`config.mk`:
```
export PLATFORM = asap7
export DESIGN_NAME = branch_resolve_unit
export DESIGN_NICKNAME = d
export VERILOG_FILES = /design/src/rtl/branch_resolve_unit.sv
export SDC_FILE = /design/constraint.sdc
export NUM_CORES = 1
export LEC_CHECK = 0
export BUFFER_PORTS_ARGS = -buffer_cell BUFx2_ASAP7_75t_R
export CAP_MARGIN = 20
export CORE_ASPECT_RATIO = 1.75
export CORE_UTILIZATION = 34
export CORNER = BC
export DETAILED_ROUTE_END_ITERATION = 6
export PLACE_DENSITY = 0.64
export SYNTH_ARGS = -nofsm -noshare
export SYNTH_HDL_FRONTEND = slang
export SYNTH_SLANG_ARGS = --single-unit
```
`constraint.sdc`:
```
# times in ps, capacitances in fF
create_clock -name clk -period 220 [get_ports clk]
set_input_delay 44 -clock clk [delete_from_list [all_inputs] [get_ports clk]]
set_output_delay 44 -clock clk [all_outputs]
set_load 2 [all_outputs]
```
`src/rtl/branch_resolve_unit.sv`:
```
// Branch resolution: flag forwarding, condition decode, registered redirect pulse and wrong-path squash.
// Optional performance counters are enabled with `define BRU_PERF_CNT_EN.
module branch_resolve_unit #(
    parameter int ADDR_W = 64,
    parameter int CNT_W  = 16
) (
    input  logic              clk,
    input  logic              reset,
    input  logic              stall,
    input  logic              id_valid,
    input  logic [1:0]        id_br_type,
    input  logic [3:0]        id_cond,
    input  logic              id_rt_zero,
    input  logic [ADDR_W-1:0] id_target,
    input  logic              ex_set_flags,
    input  logic [3:0]        ex_flags,
    input  logic [3:0]        reg_flags,
    output logic              br_taken,
    output logic [ADDR_W-1:0] br_target,
    output logic              flush_if,
`ifdef BRU_PERF_CNT_EN
    output logic [CNT_W-1:0]  br_resolved_cnt,
    output logic [CNT_W-1:0]  br_taken_cnt,
`endif
    output logic              squash_active
);

    typedef enum logic {IDLE, SQUASH} state_t;

    state_t            state_q, state_d;
    logic              br_taken_q;
    logic              flush_q;
    logic [ADDR_W-1:0] br_target_q;

    logic [3:0] eff;
    logic       f_n, f_z, f_c, f_v;
    logic       cond_true;
    logic       eval;
    logic       type_take;
    logic       take;

    // Handshake: an ID instruction is consumed only when id_valid=1, stall=0 and state is IDLE.
    always_comb begin
        eff = ex_set_flags ? ex_flags : reg_flags;
        {f_n, f_z, f_c, f_v} = eff;

        cond_true = 1'b0;
        case (id_cond)
            4'd0:    cond_true = f_z;
            4'd1:    cond_true = !f_z;
            4'd2:    cond_true = f_c;
            4'd3:    cond_true = !f_c;
            4'd4:    cond_true = f_n;
            4'd5:    cond_true = !f_n;
            4'd6:    cond_true = f_v;
            4'd7:    cond_true = !f_v;
            4'd8:    cond_true = f_c && !f_z;
            4'd9:    cond_true = !(f_c && !f_z);
            4'd10:   cond_true = (f_n == f_v);
            4'd11:   cond_true = (f_n != f_v);
            4'd12:   cond_true = !f_z && (f_n == f_v);
            4'd13:   cond_true = !(!f_z && (f_n == f_v));
            default: cond_true = 1'b1;
        endcase

        type_take = 1'b0;
        case (id_br_type)
            2'd1:    type_take = 1'b1;
            2'd2:    type_take = id_rt_zero;
            2'd3:    type_take = cond_true;
            default: type_take = 1'b0;
        endcase

        eval = (state_q == IDLE) && id_valid && !stall;
        take = eval && type_take;

        state_d = state_q;
        case (state_q)
            IDLE:    if (take)   state_d = SQUASH;
            SQUASH:  if (!stall) state_d = IDLE;
            default: state_d = IDLE;
        endcase
    end

    // A take always moves to SQUASH, so the pulse cannot repeat on the next cycle.
    always_ff @(posedge clk or negedge reset) begin
        if (!reset) begin
            state_q     <= IDLE;
            br_taken_q  <= 1'b0;
            flush_q     <= 1'b0;
            br_target_q <= '0;
        end else begin
            state_q    <= state_d;
            br_taken_q <= take;
            flush_q    <= take;
            if (take) br_target_q <= id_target;
        end
    end

    assign br_taken      = br_taken_q;
    assign flush_if      = flush_q;
    assign br_target     = br_target_q;
    assign squash_active = (state_q == SQUASH);

`ifdef BRU_PERF_CNT_EN
    logic [CNT_W-1:0] resolved_cnt_q;
    logic [CNT_W-1:0] taken_cnt_q;

    // Saturating counters: hold at all-ones rather than wrap.
    always_ff @(posedge clk or negedge reset) begin
        if (!reset) begin
            resolved_cnt_q <= '0;
            taken_cnt_q    <= '0;
        end else begin
            if (eval && (id_br_type != 2'd0) && (resolved_cnt_q != '1))
                resolved_cnt_q <= resolved_cnt_q + 1'b1;
            if (take && (taken_cnt_q != '1))
                taken_cnt_q <= taken_cnt_q + 1'b1;
        end
    end

    assign br_resolved_cnt = resolved_cnt_q;
    assign br_taken_cnt    = taken_cnt_q;
`endif

endmodule

```
`asap7_excerpts/config.mk`:
```
# Some lines of asap7/config.mk
# The design's config.mk overrides what is set with ?=.
export DONT_USE_CELLS          = *x1p*_ASAP7* *xp*_ASAP7*
export DONT_USE_CELLS          += SDF* ICG*
export IO_PLACER_H             ?= M4
export IO_PLACER_V             ?= M5
export MIN_ROUTING_LAYER       ?= M2
export MIN_CLK_ROUTING_LAYER   ?= M4
export MAX_ROUTING_LAYER       ?= M7
```
`asap7_excerpts/tech.lef`:
```
# Some lines of asap7/lef/asap7_tech_1x_201209.lef
LAYER M1
  TYPE ROUTING ;
  DIRECTION VERTICAL ;
  PITCH 0.036 ;
  WIDTH 0.018 ;
END M1
LAYER M2
  TYPE ROUTING ;
  DIRECTION HORIZONTAL ;
  WIDTH 0.018 ;
  PITCH 0.045 0.036 ;
END M2
LAYER M3
  TYPE ROUTING ;
  DIRECTION VERTICAL ;
  PITCH 0.036 ;
  WIDTH 0.018 ;
END M3
LAYER M4
  TYPE ROUTING ;
  DIRECTION HORIZONTAL ;
  PITCH 0.048 ;
  WIDTH 0.024 ;
END M4
LAYER M5
  TYPE ROUTING ;
  DIRECTION VERTICAL ;
  PITCH 0.048 ;
  WIDTH 0.024 ;
END M5
LAYER M6
  TYPE ROUTING ;
  DIRECTION HORIZONTAL ;
  PITCH 0.064 ;
  WIDTH 0.032 ;
END M6
LAYER M7
  TYPE ROUTING ;
  DIRECTION VERTICAL ;
  PITCH 0.064 ;
  WIDTH 0.032 ;
  TYPE ROUTING ;
  DIRECTION VERTICAL ;
END M7
# Some lines of asap7/lef/asap7sc7p5t_28_R_1x_220121a.lef
SITE asap7sc7p5t
  CLASS CORE ;
  SIZE 0.054 BY 0.270 ;
END asap7sc7p5t
```
`asap7_excerpts/setRC.tcl`:
```
# Some lines of asap7/setRC.tcl
# Resistance in kohm and capacitance in fF, per um of wire. Final timing uses extracted values instead.
set_layer_rc -layer M2 -resistance 4.62311E-02 -capacitance 1.84542E-01
set_layer_rc -layer M3 -resistance 3.63251E-02 -capacitance 1.53955E-01
set_layer_rc -layer M4 -resistance 2.03083E-02 -capacitance 1.89434E-01
set_layer_rc -layer M5 -resistance 1.93005E-02 -capacitance 1.71593E-01
set_layer_rc -layer M6 -resistance 1.18619E-02 -capacitance 1.76146E-01
set_layer_rc -layer M7 -resistance 1.25311E-02 -capacitance 1.47030E-01
set_wire_rc -signal -resistance 3.23151E-02 -capacitance 1.73323E-01
set_wire_rc -clock -resistance 5.13971E-02 -capacitance 1.44549E-01
```
`asap7_excerpts/cells.lib`:
```
/* Parts of the Liberty data used for synthesis and timing (excerpt, values as in the source). It
   holds, for a selection of cell families, the type with the most instances after synthesis of run
   1. Some cells of the worst setup path after layout of run 1 are included. Delay tables are given
   for some arcs of that path, cut to the rows and columns near its slews and loads. Of an arc's
   conditions, only those that set its delay on the path are kept. All files have the units and
   conditions of the first. Everything else is left out. */
/* asap7/lib/NLDM/asap7sc7p5t_AO_RVT_FF_nldm_211120.lib.gz */
library (asap7sc7p5t_AO_RVT_FF_nldm_211120) {
  delay_model : table_lookup;
  capacitive_load_unit (1,ff);
  leakage_power_unit : "1pW";
  time_unit : "1ps";
  voltage_unit : "1V";
  input_threshold_pct_fall : 50;
  input_threshold_pct_rise : 50;
  nom_temperature : 0;
  nom_voltage : 0.77;
  output_threshold_pct_fall : 50;
  output_threshold_pct_rise : 50;
  slew_lower_threshold_pct_fall : 10;
  slew_lower_threshold_pct_rise : 10;
  slew_upper_threshold_pct_fall : 90;
  slew_upper_threshold_pct_rise : 90;
  operating_conditions (PVT_0P77V_0C) {
    process : 1;
    temperature : 0;
    voltage : 0.77;
  }
  lu_table_template (delay_template_7x7_x1) {
    variable_1 : input_net_transition;
    variable_2 : total_output_net_capacitance;
  }
  cell (AO21x2_ASAP7_75t_R) {
    area : 0.10206;
    leakage_power () {
      value : 117.924;
    }
    pin (Y) {
      direction : output;
      function : "(A1 * A2) + (B)";
      timing () {
        related_pin : "A2";
        timing_sense : positive_unate;
        timing_type : combinational;
        cell_rise (delay_template_7x7_x1) {
          index_1 ("40, 80");
          index_2 ("1.44, 2.88, 5.76");
          values ( \
            "22.9414, 25.502, 29.9545", \
            "27.7747, 30.4032, 34.8592" \
          );
        }
      }
    }
    pin (A1) {
      direction : input;
      capacitance : 0.619635;
    }
    pin (A2) {
      direction : input;
      capacitance : 0.635558;
    }
    pin (B) {
      direction : input;
      capacitance : 0.635811;
    }
  }
}
/* asap7/lib/NLDM/asap7sc7p5t_INVBUF_RVT_FF_nldm_220122.lib.gz */
library (asap7sc7p5t_INVBUF_RVT_FF_nldm_211120) {
  lu_table_template (delay_template_7x7_x1) {
    variable_1 : input_net_transition;
    variable_2 : total_output_net_capacitance;
  }
  cell (BUFx2_ASAP7_75t_R) {
    area : 0.0729;
    pin (Y) {
      direction : output;
      function : "A";
      timing () {
        related_pin : "A";
        timing_sense : positive_unate;
        timing_type : combinational;
        cell_rise (delay_template_7x7_x1) {
          index_1 ("5, 10, 20");
          index_2 ("5.76, 11.52");
          values ( \
            "19.2469, 27.0069", \
            "20.7855, 28.5441", \
            "23.4934, 31.2509" \
          );
        }
      }
    }
    pin (A) {
      direction : input;
      capacitance : 0.577042;
    }
  }
  cell (INVx1_ASAP7_75t_R) {
    area : 0.04374;
    leakage_power () {
      value : 32.6162;
    }
    pin (Y) {
      direction : output;
      function : "!A";
      timing () {
        related_pin : "A";
        timing_sense : negative_unate;
        timing_type : combinational;
        cell_fall (delay_template_7x7_x1) {
          index_1 ("10, 20, 40, 80");
          index_2 ("1.44, 2.88");
          values ( \
            "7.93671, 11.3697", \
            "10.1602, 14.3589", \
            "13.0167, 18.6943", \
            "16.525, 24.021" \
          );
        }
      }
    }
    pin (A) {
      direction : input;
      capacitance : 0.683716;
    }
  }
}
/* asap7/lib/NLDM/asap7sc7p5t_OA_RVT_FF_nldm_211120.lib.gz */
library (asap7sc7p5t_OA_RVT_FF_nldm_211120) {
  lu_table_template (delay_template_7x7_x1) {
    variable_1 : input_net_transition;
    variable_2 : total_output_net_capacitance;
  }
  cell (OA211x2_ASAP7_75t_R) {
    area : 0.11664;
    pin (Y) {
      direction : output;
      function : "(A1 * B * C) + (A2 * B * C)";
      timing () {
        related_pin : "C";
        timing_sense : positive_unate;
        timing_type : combinational;
        when : "(A1 * A2 * B)";
        cell_fall (delay_template_7x7_x1) {
          index_1 ("5, 10");
          index_2 ("1.44, 2.88");
          values ( \
            "27.1437, 30.0481", \
            "28.6706, 31.5883" \
          );
        }
      }
    }
    pin (A1) {
      direction : input;
      capacitance : 0.541166;
    }
    pin (A2) {
      direction : input;
      capacitance : 0.570419;
    }
    pin (B) {
      direction : input;
      capacitance : 0.437017;
    }
    pin (C) {
      direction : input;
      capacitance : 0.447261;
    }
  }
}
/* asap7/lib/NLDM/asap7sc7p5t_SIMPLE_RVT_FF_nldm_211120.lib.gz */
library (asap7sc7p5t_SIMPLE_RVT_FF_nldm_250407) {
  lu_table_template (delay_template_7x7) {
    variable_1 : input_net_transition;
    variable_2 : total_output_net_capacitance;
  }
  cell (AND3x1_ASAP7_75t_R) {
    area : 0.08748;
    cell_leakage_power : 64.4823;
    leakage_power () {
      value : 64.4823;
    }
    pin (Y) {
      direction : output;
      function : "(A * B * C)";
    }
    pin (A) {
      direction : input;
      capacitance : 0.653322;
    }
    pin (B) {
      direction : input;
      capacitance : 0.612447;
    }
    pin (C) {
      direction : input;
      capacitance : 0.645417;
    }
  }
  cell (NAND2x2_ASAP7_75t_R) {
    area : 0.1458;
    pin (Y) {
      direction : output;
      function : "(!A) + (!B)";
      timing () {
        related_pin : "B";
        timing_sense : negative_unate;
        timing_type : combinational;
        cell_rise (delay_template_7x7) {
          index_1 ("5, 10, 20");
          index_2 ("2.88, 5.76");
          values ( \
            "8.44249, 12.4331", \
            "10.0419, 14.0515", \
            "12.9648, 17.418" \
          );
        }
      }
    }
    pin (A) {
      direction : input;
      capacitance : 2.09909;
    }
    pin (B) {
      direction : input;
      capacitance : 2.22176;
    }
  }
  cell (OR3x1_ASAP7_75t_R) {
    area : 0.08748;
    pin (Y) {
      direction : output;
      function : "(A) + (B) + (C)";
      timing () {
        related_pin : "B";
        timing_sense : positive_unate;
        timing_type : combinational;
        cell_fall (delay_template_7x7) {
          index_1 ("5, 10, 20");
          index_2 ("0.72, 1.44");
          values ( \
            "19.2169, 21.7814", \
            "20.2748, 22.8326", \
            "22.4748, 25.0305" \
          );
        }
      }
    }
    pin (A) {
      direction : input;
      capacitance : 0.653695;
    }
    pin (B) {
      direction : input;
      capacitance : 0.613187;
    }
    pin (C) {
      direction : input;
      capacitance : 0.646268;
    }
  }
  cell (XNOR2x1_ASAP7_75t_R) {
    area : 0.17496;
    pin (Y) {
      direction : output;
      function : "(A * B) + (!A * !B)";
      timing () {
        related_pin : "A";
        timing_sense : positive_unate;
        timing_type : combinational;
        when : "B";
        cell_fall (delay_template_7x7) {
          index_1 ("10, 20");
          index_2 ("0.72, 1.44");
          values ( \
            "14.6472, 16.2286", \
            "17.2066, 18.868" \
          );
        }
      }
    }
    pin (A) {
      direction : input;
      capacitance : 1.68122;
    }
    pin (B) {
      direction : input;
      capacitance : 1.69924;
    }
  }
}
/* asap7/lib/NLDM/asap7sc7p5t_SEQ_RVT_FF_nldm_220123.lib */
library (asap7sc7p5t_SEQ_RVT_FF_nldm_220123) {
  cell (DFFASRHQNx1_ASAP7_75t_R) {
    area : 0.37908;
    leakage_power () {
      value : 190.671;
    }
    pin (QN) {
      direction : output;
      function : "IQN";
    }
    pin (CLK) {
      direction : input;
      capacitance : 0.503152;
    }
    pin (D) {
      direction : input;
      capacitance : 0.623429;
    }
    pin (RESETN) {
      direction : input;
      capacitance : 0.802909;
    }
    pin (SETN) {
      direction : input;
      capacitance : 1.16446;
    }
    ff (IQN,IQNN) {
      clear : "!SETN";
      clocked_on : "CLK";
      next_state : "!D";
      preset : "!RESETN";
    }
  }
}
```
Word level (Yosys, flattened, before mapping)
Index checks and enable logic that the tools add are counted.
{"block": "totals", "regBits": 66, "word_cells": 41}
{"block": "classes", "eq_ne": 18, "mux": 6, "bitwise_logic": 1, "n_reduce_logical": 13}
{"operator": "$eq A4 B4 Y1 const B", "count": 6}
{"operator": "$eq A4 B3 Y1 const B", "count": 4}
{"operator": "$pmux W1 S14", "count": 1}
{"operator": "$eq A4 B2 Y1 const B", "count": 2}
{"operator": "$logic_not A1 Y1", "count": 7}
{"operator": "$logic_and A1 B1 Y1", "count": 5}
{"operator": "$eq A2 B2 Y1 const B", "count": 2}
{"operator": "$eq A4 B1 Y1 const B", "count": 1}
{"operator": "$logic_not A4 Y1", "count": 1}
{"operator": "$mux W4", "count": 1}
{"operator": "$pmux W1 S3", "count": 1}
{"operator": "$eq A2 B1 Y1 const B", "count": 1}
{"operator": "$mux W1", "count": 2}
{"operator": "$pmux W1 S2", "count": 1}
{"operator": "$eq A1 B1 Y1", "count": 1}
{"operator": "$ne A1 B1 Y1", "count": 1}
{"operator": "$not A1 Y1", "count": 1}

Depth between registers and ports, before layout
Gate-level depths: netlist of run 1.
{"block": "logic_depth", "ltp_word": 9, "ltp_mapped": 10, "mapped_depth_nobuf": 7}

Worst setup path after synthesis of run 1
No wires, ideal clock.
{"block": "synth_timing", "path_kind": "input-to-reg", "start": "in ex_set_flags", "end": "reg br_target_q[33] (netlist: br_target[33])", "setup_time_ps": 14.6, "arrival_time_ps": 209.8, "t_required_ps": 205.4, "setup_slack_ps": -4.4, "cell_stages": 10, "path_buffers": 3, "cell_sequence": "BUFx6f -> NOR2x2 -> AO32x1 -> OA211x2 -> XNOR2x1 -> AO211x2 -> BUFx12f -> BUFx12f -> AND3x1 -> AO21x2"}
{"block": "synth_via", "elab_chain_cells": 7}
{"element": "start: declaration", "line_no": "15", "text": "input logic ex_set_flags,"}
{"element": "$mux W4 *", "line_no": "44", "text": "eff = ex_set_flags ? ex_flags : reg_flags;"}
{"element": "$eq A1 B1 Y1 / $logic_not A1 Y1 (equally long branches)"}
{"element": "$logic_and A1 B1 Y1, on equally long branches"}
{"element": "$logic_not A1 Y1, on equally long branches", "line_no": "62, 58"}
{"element": "$pmux W1 S14 *", "line_no": "48", "text": "case (id_cond)"}
{"element": "$pmux W1 S3 *", "line_no": "67", "text": "case (id_br_type)"}
{"element": "$logic_and A1 B1 Y1 *", "line_no": "75", "text": "take = eval && type_take;"}
{"element": "end signal: assignment", "line_no": "96", "text": "if (take) br_target_q <= id_target;"}
{"element": "end: declaration", "line_no": "33", "text": "logic [ADDR_W-1:0] br_target_q;"}
Mark *: on every way between the ends. The rest lies on a longest branch, timed or not.
A chain may end at the register's enable or synchronous reset.

Final worst setup path of run 1
{"block": "layout_timing", "start": "in ex_set_flags", "end": "reg br_target_q[39] (netlist: br_target[39])"}
The elaborated chain is that of the path after synthesis.

Use of the excerpt's cells after synthesis of run 1
{"lib_cell": "INVx1", "count": 73, "total_area_um2": 3.193}
{"lib_cell": "DFFASRHQNx1", "count": 66, "total_area_um2": 25.019}
{"lib_cell": "AND3x1", "count": 64, "total_area_um2": 5.599}
{"lib_cell": "AO21x2", "count": 63, "total_area_um2": 6.430}
{"lib_cell": "XNOR2x1", "count": 6, "total_area_um2": 1.050}
{"lib_cell": "OA211x2", "count": 4, "total_area_um2": 0.467}
{"lib_cell": "BUFx2", "count": 3, "total_area_um2": 0.219}
{"lib_cell": "OR3x1", "count": 2, "total_area_um2": 0.175}
{"lib_cell": "NAND2x2", "count": 1, "total_area_um2": 0.146}
{"lib_cell": "other types (19)", "count": 47, "total_area_um2": 6.546}
{"lib_cell": "all cells", "count": 329, "total_area_um2": 48.843}

Slew, load and delay along the final worst setup path of run 1
Loads are pin plus wire capacitance. Wire resistance can move a delay away from a plain table lookup.
{"block": "layout_launch", "path_kind": "input-to-reg", "port_arrival_ps": 44.0}
{"lib_cell": "BUFx2", "arc": "A -> Y", "edge_in_out": "rise -> rise", "input_wire_delay_ps": 0.0, "input_transition_ps": 0.1, "fanout": 11, "load_cap_fF": 11.15, "arc_delay_ps": 24.4, "out_arrival_ps": 68.5}
{"lib_cell": "INVx1", "arc": "A -> Y", "edge_in_out": "rise -> fall", "input_wire_delay_ps": 1.0, "input_transition_ps": 37.8, "fanout": 3, "load_cap_fF": 2.14, "arc_delay_ps": 15.3, "out_arrival_ps": 84.8}
{"lib_cell": "OR3x1", "arc": "B -> Y", "edge_in_out": "fall -> fall", "input_wire_delay_ps": 0.2, "input_transition_ps": 19.7, "fanout": 1, "load_cap_fF": 0.67, "arc_delay_ps": 22.2, "out_arrival_ps": 107.2}
{"lib_cell": "OA211x2", "arc": "C -> Y", "edge_in_out": "fall -> fall", "input_wire_delay_ps": 0.1, "input_transition_ps": 8.2, "fanout": 1, "load_cap_fF": 1.76, "arc_delay_ps": 28.7, "out_arrival_ps": 136.0}
{"lib_cell": "XNOR2x1", "arc": "A -> Y", "edge_in_out": "fall -> fall", "input_wire_delay_ps": 0.1, "input_transition_ps": 12.0, "fanout": 1, "load_cap_fF": 1.36, "arc_delay_ps": 16.5, "out_arrival_ps": 152.6}
{"lib_cell": "AO211x2", "arc": "A1 -> Y", "edge_in_out": "fall -> fall", "input_wire_delay_ps": 0.1, "input_transition_ps": 14.0, "fanout": 4, "load_cap_fF": 5.91, "arc_delay_ps": 25.1, "out_arrival_ps": 177.8}
{"lib_cell": "NAND2x2", "arc": "B -> Y", "edge_in_out": "fall -> rise", "input_wire_delay_ps": 0.5, "input_transition_ps": 19.5, "fanout": 4, "load_cap_fF": 4.24, "arc_delay_ps": 14.8, "out_arrival_ps": 193.1}
{"lib_cell": "BUFx6f", "arc": "A -> Y", "edge_in_out": "rise -> rise", "input_wire_delay_ps": 0.2, "input_transition_ps": 19.4, "fanout": 30, "load_cap_fF": 24.25, "arc_delay_ps": 19.7, "out_arrival_ps": 213.0}
{"lib_cell": "AO21x2", "arc": "A2 -> Y", "edge_in_out": "rise -> rise", "input_wire_delay_ps": 12.4, "input_transition_ps": 47.8, "fanout": 1, "load_cap_fF": 0.70, "arc_delay_ps": 22.6, "out_arrival_ps": 247.9}
{"block": "layout_path_end", "arrival_time_ps": 248.0, "t_required_ps": 250.9, "setup_slack_ps": 3.0}

==> results of run 1 <==
## layer usage
metal | vias up | GRT usage (%) | wire [um]
M2 | 1981 | 13.2 | 366
M4 | 106 | 2.81 | 99
M7 | - | 0 | 0
M5 | 2 | 4.61 | 104
M6 | 0 | 0 | 0
M3 | 254 | 16.1 | 613
M1 | 1402 | - | -
## worst min path at each step
| stage | from | endpoint |
|---|---|---|
| 6_report | reset | br_target[24] |
| 3_5_place_dp | squash_active | squash_active |
| 4_1_cts | reset | br_target[24] |
| 2_1_floorplan | reset | br_target[0] |
| 5_1_grt | reset | br_target[24] |
| 3_3_place_gp | squash_active | squash_active |
## metrics by stage
| step | TNS, ps | instance area (sq um) |
|---|---|---|
| 2_1_floorplan | -157 | 51.8 |
| 3_3_place_gp | -1915 | 63.4 |
| 3_5_place_dp | -2216 | 63.4 |
| 4_1_cts | 0 | 65.1 |
| 5_1_grt | 0 | 65.1 |
| 6_report | 0 | 65.1 |
## flip-flops by register name (all words and copies together), names as in the netlist
register,flops
squash_active,1
br_target,64
flush_if,1
## synthesized netlist by cell type, types with 2 or more instances
| cell type | count | area share (%) |
|---|---|---|
| AO21x1 | 6 | 1.1 |
| OA211x2 | 4 | 0.96 |
| AO21x2 | 63 | 13 |
| NAND2x1 | 4 | 0.72 |
| XNOR2x1 | 6 | 2.1 |
| DFFASRHQNx1 | 66 | 51 |
| BUFx6f | 6 | 1.8 |
| BUFx2 | 3 | 0.45 |
| OR3x1 | 2 | 0.36 |
| AO32x1 | 2 | 0.48 |
| AND3x1 | 64 | 11 |
| AND2x4 | 2 | 0.60 |
| INVx1 | 73 | 6.5 |
| BUFx3 | 6 | 1.1 |
| BUFx12f | 9 | 4.8 |
## layout make-up
class / instances / share of cell area (%)
Clock inverter: 1 / 0.134
Tap cell: 116 / 5.19
Tie cell: 66 / 4.43
Multi-Input combinational cell: 165 / 25.5
Inverter: 73 / 4.90
Clock buffer: 13 / 2.51
Timing Repair Buffer: 161 / 18.9
Sequential cell: 66 / 38.4
## critical path: stages
cell     delay [ps]
BUFx2            24
INVx1            15
OR3x1            22
OA211x2          29
XNOR2x1          17
AO211x2          25
NAND2x2          15
BUFx6f           20
AO21x2           23
## cells by family (layout without fill, tap and decap cells)
kind of cell           count (synthesis)  after routing  share of synthesized area, %
XOR/XNOR                               6              6                          2.15
AO/OA/AOI/OAI                         80             80                          17.1
AND/OR/NAND/NOR                       79             79                          14.7
buffers and inverters                 97            248                          14.7
flip-flops                            66             66                          51.2
other                                  1             66                        0.0896
## report_power, final
| group | total [mW] | leakage, nW | switching (mW) | internal, mW |
|---|---|---|---|---|
| Clock | 0.341 | 1.40 | 0.154 | 0.187 |
| Sequential | 0.623 | 7.49 | 0.0407 | 0.582 |
| Combinational | 0.727 | 22.2 | 0.338 | 0.389 |
| Total | 1.69 | 31.1 | 0.533 | 1.16 |
==> metrics, run 1 <==
post-CTS setup buffer count 0; Final WS setup 2.95 ps; sequential cell area 25.0 sq um; Fmax 4.61 GHz; Mapped Area 48.8 sq um; measured slew at the worst slew-check pin 114 ps; Synth cell types 28; post-CTS resize count 0; Initial Util 34.6%; Final setup viols 0; Die Area 197 sq um; critical path endpoint category flop; final-layout fill cell count 789; #FFs+latches synth 66; Mapped Avg Cell Area 0.148 sq um; MaxCap Viol Count 0; CTS Buf Count 9; number of H-tree levels 3; startpoint class of the critical path primary input; Util after Layout 46.1%; sequential share of the synthesized area 51.2%; IO Pins 151; most common cell after layout, fill and taps aside BUFx2; Critical Path RT 251 ps; num rows 58; share of layout cells above drive strength 1 46.2%; unrepaired setup endpoints after global routing false; critical path arrival 248 ps; Die Wd 11.1 um; Worst-Skew Late Latency 46 ps; Yosys warning total 1; r2r endpoint br_target[39]; Max FO, Critical Path 30; drt total wl 1.19 mm; global-route congestion overflow total 0; crit path kind primary input to flop; R2R cell count 6; peak supply drop 5.26 mV; placed cells 647; WHS 6.40 ps; Placer Congestion 0.551; leakage power 31.1 nW; CTS Buffer Depth 2; Non-Filler Instances 661; worst r2r src squash_active; status finished clean; most frequent cells in the layout 151 x BUFx2, 73 x INVx1, 66 x DFFASRHQNx1, 66 x TIEHIx1, 64 x AND3x1; CTS clk-pin slew, worst paths 15 ps; total track usage 7.49%; post-route minimum period 217 ps; Post-DRT Antenna Nets 0; crit path to br_target[39]; vias 3,745; Area growth, synth to finish 33.3%; fin crit share 98.7%; overall power 1.69 mW; HP Class primary input to asynchronous set/reset pin; clk_skew 2.74 ps; Final nets 626; pre-CTS setup slack -36.4 ps; cells after synthesis 329; Fin. Hold Viols 0; async set-or-reset flop fraction in the synthesized netlist 100%; vias in the first global route 3,864; largest net degree at the start of global routing 42; Residual DRC 0; initial DRC count 99; vias per inst 5.67; Top FF cell, synth DFFASRHQNx1; Pwr Density 26,000 nW/um^2; diode count 0; crit path from ex_set_flags; area of the multi-input gates 16.6 sq um; post-DP HPWL 925 um; Core Area 141 sq um; DR pass1 iterations 3; r2r setup slk 27 ps; clock root cell BUFx4; first-pass GRT wire length 1.86 mm; port buffer count 150; CTS Hold Bufs 0; routed wire length per instance 1.79 um; clock sinks 66; relative slew slack 64.5%; CTS tree done; DIE HEIGHT 17.9 um; final slew viol count 0
No activity file was read; power rests on OpenSTA's default activity.
==> run 2, diff against run 1 <==
--- a/config.mk
+++ b/config.mk
@@ -7,10 +7,10 @@
 export LEC_CHECK = 0
 export BUFFER_PORTS_ARGS = -buffer_cell BUFx2_ASAP7_75t_R
 export CAP_MARGIN = 20
-export CORE_ASPECT_RATIO = 1.75
 export CORE_UTILIZATION = 34
 export CORNER = BC
 export DETAILED_ROUTE_END_ITERATION = 6
+export GPL_TIMING_DRIVEN = 0
 export PLACE_DENSITY = 0.64
 export SYNTH_ARGS = -nofsm -noshare
 export SYNTH_HDL_FRONTEND = slang
==> metrics, run 2 (synthesized netlist as in run 1, its figures left out) <==
status finished clean; CTS clk-pin slew, worst paths 16 ps (about the same); post-DP HPWL 857 um (-7.4%); initial DRC count 106 (+7.1%); Die Wd 14.0 um (+26%); HP Class primary input to flop; DR pass1 iterations 3 (unchanged); critical path arrival 239 ps (-9 ps); fin crit share 93.9% (-4.8 points); Residual DRC 0 (unchanged); post-CTS setup buffer count 0 (unchanged); routed wire length per instance 1.76 um (-1.6%); measured slew at the worst slew-check pin 233 ps (+120 ps); DIE HEIGHT 14.0 um (-22%); most frequent cells in the layout 153 x BUFx2, 73 x INVx1, 66 x DFFASRHQNx1, 66 x TIEHIx1, 64 x AND3x1; final-layout fill cell count 760 (-3.7%); leakage power 35.8 nW (+15%); final slew viol count 0 (unchanged); IO Pins 151 (unchanged); post-route minimum period 207 ps (-10.5 ps); drt total wl 1.14 mm (-4.0%); diode count 0 (unchanged); Critical Path RT 252 ps (about the same); number of H-tree levels 3 (unchanged); Die Area 196 sq um (-0.96%); post-CTS resize count 0 (unchanged); crit path kind primary input to flop; Fmax 4.84 GHz (+5.1%); startpoint class of the critical path primary input; Final nets 638 (+1.9%); port buffer count 149 (-0.67%); Largest register FFs 64 (unchanged); vias per inst 5.92 (+4.5%); Initial Util 34.5% (-0.14 points); unrepaired setup endpoints after global routing false; peak supply drop 4.07 mV (-23%); Worst-Skew Late Latency 47 ps (about the same); Util after Layout 47.1% (+0.99 points); share of layout cells above drive strength 1 47.4% (+1.2 points); Area growth, synth to finish 36.7%; R2R cell count 7 (+1); clock root cell BUFx4; Pwr Density 25,100 nW/um^2 (-3.3%); relative slew slack 27.1% (-37 points); num rows 44 (-24%); Placer Congestion 0.552 (+0.25%); critical path endpoint category flop; largest net degree at the start of global routing 67 (+60%); Post-DRT Antenna Nets 0 (unchanged); vias 3,818 (+1.9%); most common cell after layout, fill and taps aside BUFx2; global-route congestion overflow total 0 (unchanged); CTS Buffer Depth 2 (unchanged); clk_skew 2.99 ps (+0.248 ps); total track usage 7.24% (-0.25 points); Max FO, Critical Path 10 (-67%); CTS tree done; vias in the first global route 3,695 (-4.4%); Hold Crit Depth 2; CTS Hold Bufs 0 (unchanged); Non-Filler Instances 645 (-2.4%); first-pass GRT wire length 1.79 mm (-3.8%); placed cells 631 (-2.5%); Final setup viols 0 (unchanged); CTS Buf Count 9 (unchanged); MaxCap Viol Count 0 (unchanged); Core Area 142 sq um (+0.39%); clock sinks 66 (unchanged); Fin. Hold Viols 0 (unchanged)
[run 2: power breakdown]
group          switching [mW]  internal (mW)
Combinational           0.338          0.403
Sequential             0.0391          0.583
Clock                   0.156          0.158
[run 2: final cells by class]
cell class / count / area (sq um) / area share [%]
Tie cell: 66 / 2.89 / 4.32
Buffer: 24 / 4.10 / 6.14
Timing Repair Buffer: 149 / 10.9 / 16.3
Tap cell: 88 / 2.57 / 3.84
Inverter: 73 / 3.19 / 4.78
Clock buffer: 12 / 1.40 / 2.10
Clock inverter: 2 / 0.146 / 0.218
Sequential cell: 66 / 25.0 / 37.5
Multi-Input combinational cell: 165 / 16.6 / 24.9
[run 2: worst paths after layout]
check | startpoint | slack, ps | endpoint
worst max-delay path | ex_set_flags | 13 | br_target[6]
worst min-delay path | id_target[30] | 9 | br_target[30]
worst max register to register | squash_active | 29 | br_target[14]
worst min register to register | squash_active | 54 | squash_active
max in group asynchronous | reset | 129 | br_target[32]
min in group asynchronous | reset | 41 | br_target[13]
[run 2: critical path, cell delays in order]
cell and delay (ps):
BUFx2 15, BUFx12f 16, NOR2x2 7, AO32x1 18, OA211x2 21, XNOR2x1 17
AO211x2 29, BUFx12f 19, BUFx12f 16, AND3x1 18, AO21x2 12
[run 2: per-stage QoR]
stage               hold WS (ps)  TNS [ps]  instance area [sq um]  total power [mW]  setup slack, ps
floorplan                   27.1      -157                   51.8              1.13            -2.63
global placement            53.3     -1759                   65.2              1.37            -29.2
detailed placement          54.4     -1907                   65.2              1.38            -31.2
CTS                         7.17         0                   66.8              1.69             17.0
global route                5.02         0                   66.8              1.74             12.6
finish                      8.66         0                   66.8              1.68             13.5
[run 2: layer usage]
metal | share of wire, % | routed length [um] | GRT usage, % | vias up
M4 | 11 | 129 | 3.76 | 85
M6 | 0 | 0 | 0 | 0
M5 | 6.1 | 69 | 3.22 | 0
M7 | 0 | 0 | 0 | -
M3 | 44 | 498 | 12.8 | 282
M2 | 39 | 441 | 16.2 | 2025
M1 | - | - | - | 1426
==> run 3, diff against run 2 <==
--- a/config.mk
+++ b/config.mk
@@ -7,11 +7,13 @@
 export LEC_CHECK = 0
 export BUFFER_PORTS_ARGS = -buffer_cell BUFx2_ASAP7_75t_R
 export CAP_MARGIN = 20
+export CORE_ASPECT_RATIO = 1.4
 export CORE_UTILIZATION = 34
 export CORNER = BC
 export DETAILED_ROUTE_END_ITERATION = 6
 export GPL_TIMING_DRIVEN = 0
 export PLACE_DENSITY = 0.64
+export SETUP_SLACK_MARGIN = 50.0
 export SYNTH_ARGS = -nofsm -noshare
 export SYNTH_HDL_FRONTEND = slang
 export SYNTH_SLANG_ARGS = --single-unit
==> metrics, run 3 (synthesized netlist as in run 1, its figures left out) <==
DR pass1 iterations 2 (-1); Placer Congestion 0.540 (-2.2%); r2r setup slk 28 ps (about the same); critical path endpoint category flop; Die Wd 12.1 um (-13%); overall power 1.77 mW (+5.4%); measured slew at the worst slew-check pin 236 ps (+2.91 ps); Worst-Skew Late Latency 46 ps (about the same); slowest cell on the critical path AO211x2; vias per inst 5.63 (-4.9%); M3 Wirelength 568 um (+14%); Residual DRC 0 (unchanged); total track usage 7.26% (+0.023 points); Initial Util 34.5% (unchanged); Die Area 196 sq um (+0.35%); leakage power 39.9 nW (+12%); Fin. Hold Viols 0 (unchanged); critical-path cell list BUFx12f -> BUFx12f -> NOR2x2 -> AO32x1 -> OA211x2 -> XNOR2x1 -> AO211x2 -> NAND2x2 -> BUFx6f -> BUFx12f -> AO21x2; global-route congestion overflow total 0 (unchanged); largest net degree at the start of global routing 67 (unchanged); clock root cell BUFx4; CTS Buf Count 9 (unchanged); WHS 9.08 ps (+0.418 ps); pre-CTS setup slack -31.2 ps (-0.0378 ps); startpoint class of the critical path primary input; most frequent cells in the layout 146 x BUFx2, 72 x INVx1, 66 x DFFASRHQNx1, 66 x TIEHIx1, 64 x AND3x1; CTS clk-pin slew, worst paths 15 ps (about the same); CTS Buffer Depth 2 (unchanged); Largest register FFs 64 (unchanged); final slew viol count 0 (unchanged); MaxCap Viol Count 0 (unchanged); DIE HEIGHT 16.2 um (+16%); Final setup viols 0 (unchanged); drt total wl 1.17 mm (+2.7%); Final WS setup 18.8 ps (+5.30 ps); clk_skew 3.51 ps (+0.521 ps); peak supply drop 7.27 mV (+78%); Core Area 142 sq um (unchanged); CTS tree done; fin crit share 91.5% (-2.4 points); post-DP HPWL 873 um (+1.9%); critical path arrival 231 ps (-7 ps); Post-DRT Antenna Nets 0 (unchanged); share of layout cells above drive strength 1 48.9% (+1.5 points); M4 wire length 99 um (-23%); vias 3,800 (-0.47%); routed wire length per instance 1.73 um (-1.8%); relative slew slack 26.2% (-0.91 points); Fmax 4.97 GHz (+2.6%); unrepaired setup endpoints after global routing true; Critical Path RT 250 ps (-2 ps); HP Class primary input to flop; post-route minimum period 201 ps (-5.30 ps); Area growth, synth to finish 44.1%; clock sinks 66 (unchanged); status finished clean; first-pass GRT wire length 1.83 mm (+2.5%); wl on M2 419 um (-5.0%); Pwr Density 25,100 nW/um^2 (about the same); vias in the first global route 3,788 (+2.5%); IO Pins 151 (unchanged); setup tns final 0 ps (unchanged); number of H-tree levels 3 (unchanged); port buffer count 149 (unchanged); CTS Hold Bufs 0 (unchanged); most used cell along the critical path BUFx12f; critical path's largest stage delay 25 ps (-3 ps); diode count 0 (unchanged); initial DRC count 116 (+9.4%); Max FO, Critical Path 10 (unchanged); crit path kind primary input to flop; Final nets 650 (+1.9%); most common cell after layout, fill and taps aside BUFx2; num rows 52 (+18%)
-- run 3: changes by cell type in the layout (fill, tap and decap cells not counted) --
cell and delta:
BUFx4f +6, INVx1 -1, INVx3 -2, INVx2 +1, BUFx3 +3, BUFx12 +2, BUFx12f +5, BUFx2 -7
BUFx6f +7
-- run 3: power breakdown --
group	total (mW)	leakage, nW	switching [mW]	internal, mW
logic	0.766	30.8	0.344	0.421
registers	0.622	7.49	0.0390	0.583
clock network	0.380	1.65	0.154	0.226
-- run 3: worst paths after layout --
kind	start	end	cells past startpoint
min reg2reg	squash_active	squash_active	2
min in group asynchronous	reset	br_target[20]	1
min	id_target[27]	br_target[27]	2
max in group asynchronous	reset	br_target[37]	1
max reg2reg	squash_active	br_target[9]	7
max	ex_set_flags	br_target[9]	11
-- run 3: timing repair --
| action | 4_1_cts | 5_1_grt |
|---|---|---|
| gates resized for setup | 37 | 6 |
| gates cloned | 7 | 1 |
| pin swaps | 28 | 0 |
| setup buffers | 4 | 0 |
| endpoints found under the setup margin | 66 | 67 |
-- run 3: cell type report --
class	instances	area (sq um)
plain buffers	24	4.55
clock buffers	16	2.01
fillers	812	71.4
inverters	73	3.21
multi-input cells	165	16.6
flip-flops and latches	66	25.0
well taps	104	3.03
tie cells	66	2.89
repair buffers	161	13.0
-- run 3: critical path, delay by kind of cell --
| family | cells | cell delay [ps] |
|---|---|---|
| simple gates | 2 | 20 |
| compound gates | 4 | 88 |
| xor+xnor | 1 | 16 |
| buf+inv | 4 | 59 |
-- run 3: layer usage --
| metal | vias to the layer above | GRT usage, % | share of wire [%] |
|---|---|---|---|
| M1 | 1453 | - | - |
| M2 | 2011 | 15.3 | 36 |
| M3 | 251 | 14.5 | 49 |
| M4 | 85 | 2.46 | 8.5 |
| M5 | 0 | 3.42 | 7.0 |
| M6 | 0 | 0 | 0 |
| M7 | - | 0 | 0 |
-- run 3: metrics by stage --
step           utilization, %  cell area, sq um  std cells
3_3_place_gp             46.3              65.7        647
5_1_grt                  49.6              70.4        675
3_5_place_dp             46.3              65.7        647
6_report                 49.6              70.4        675
2_1_floorplan               -              51.8        394
4_1_cts                  49.4              70.0        674
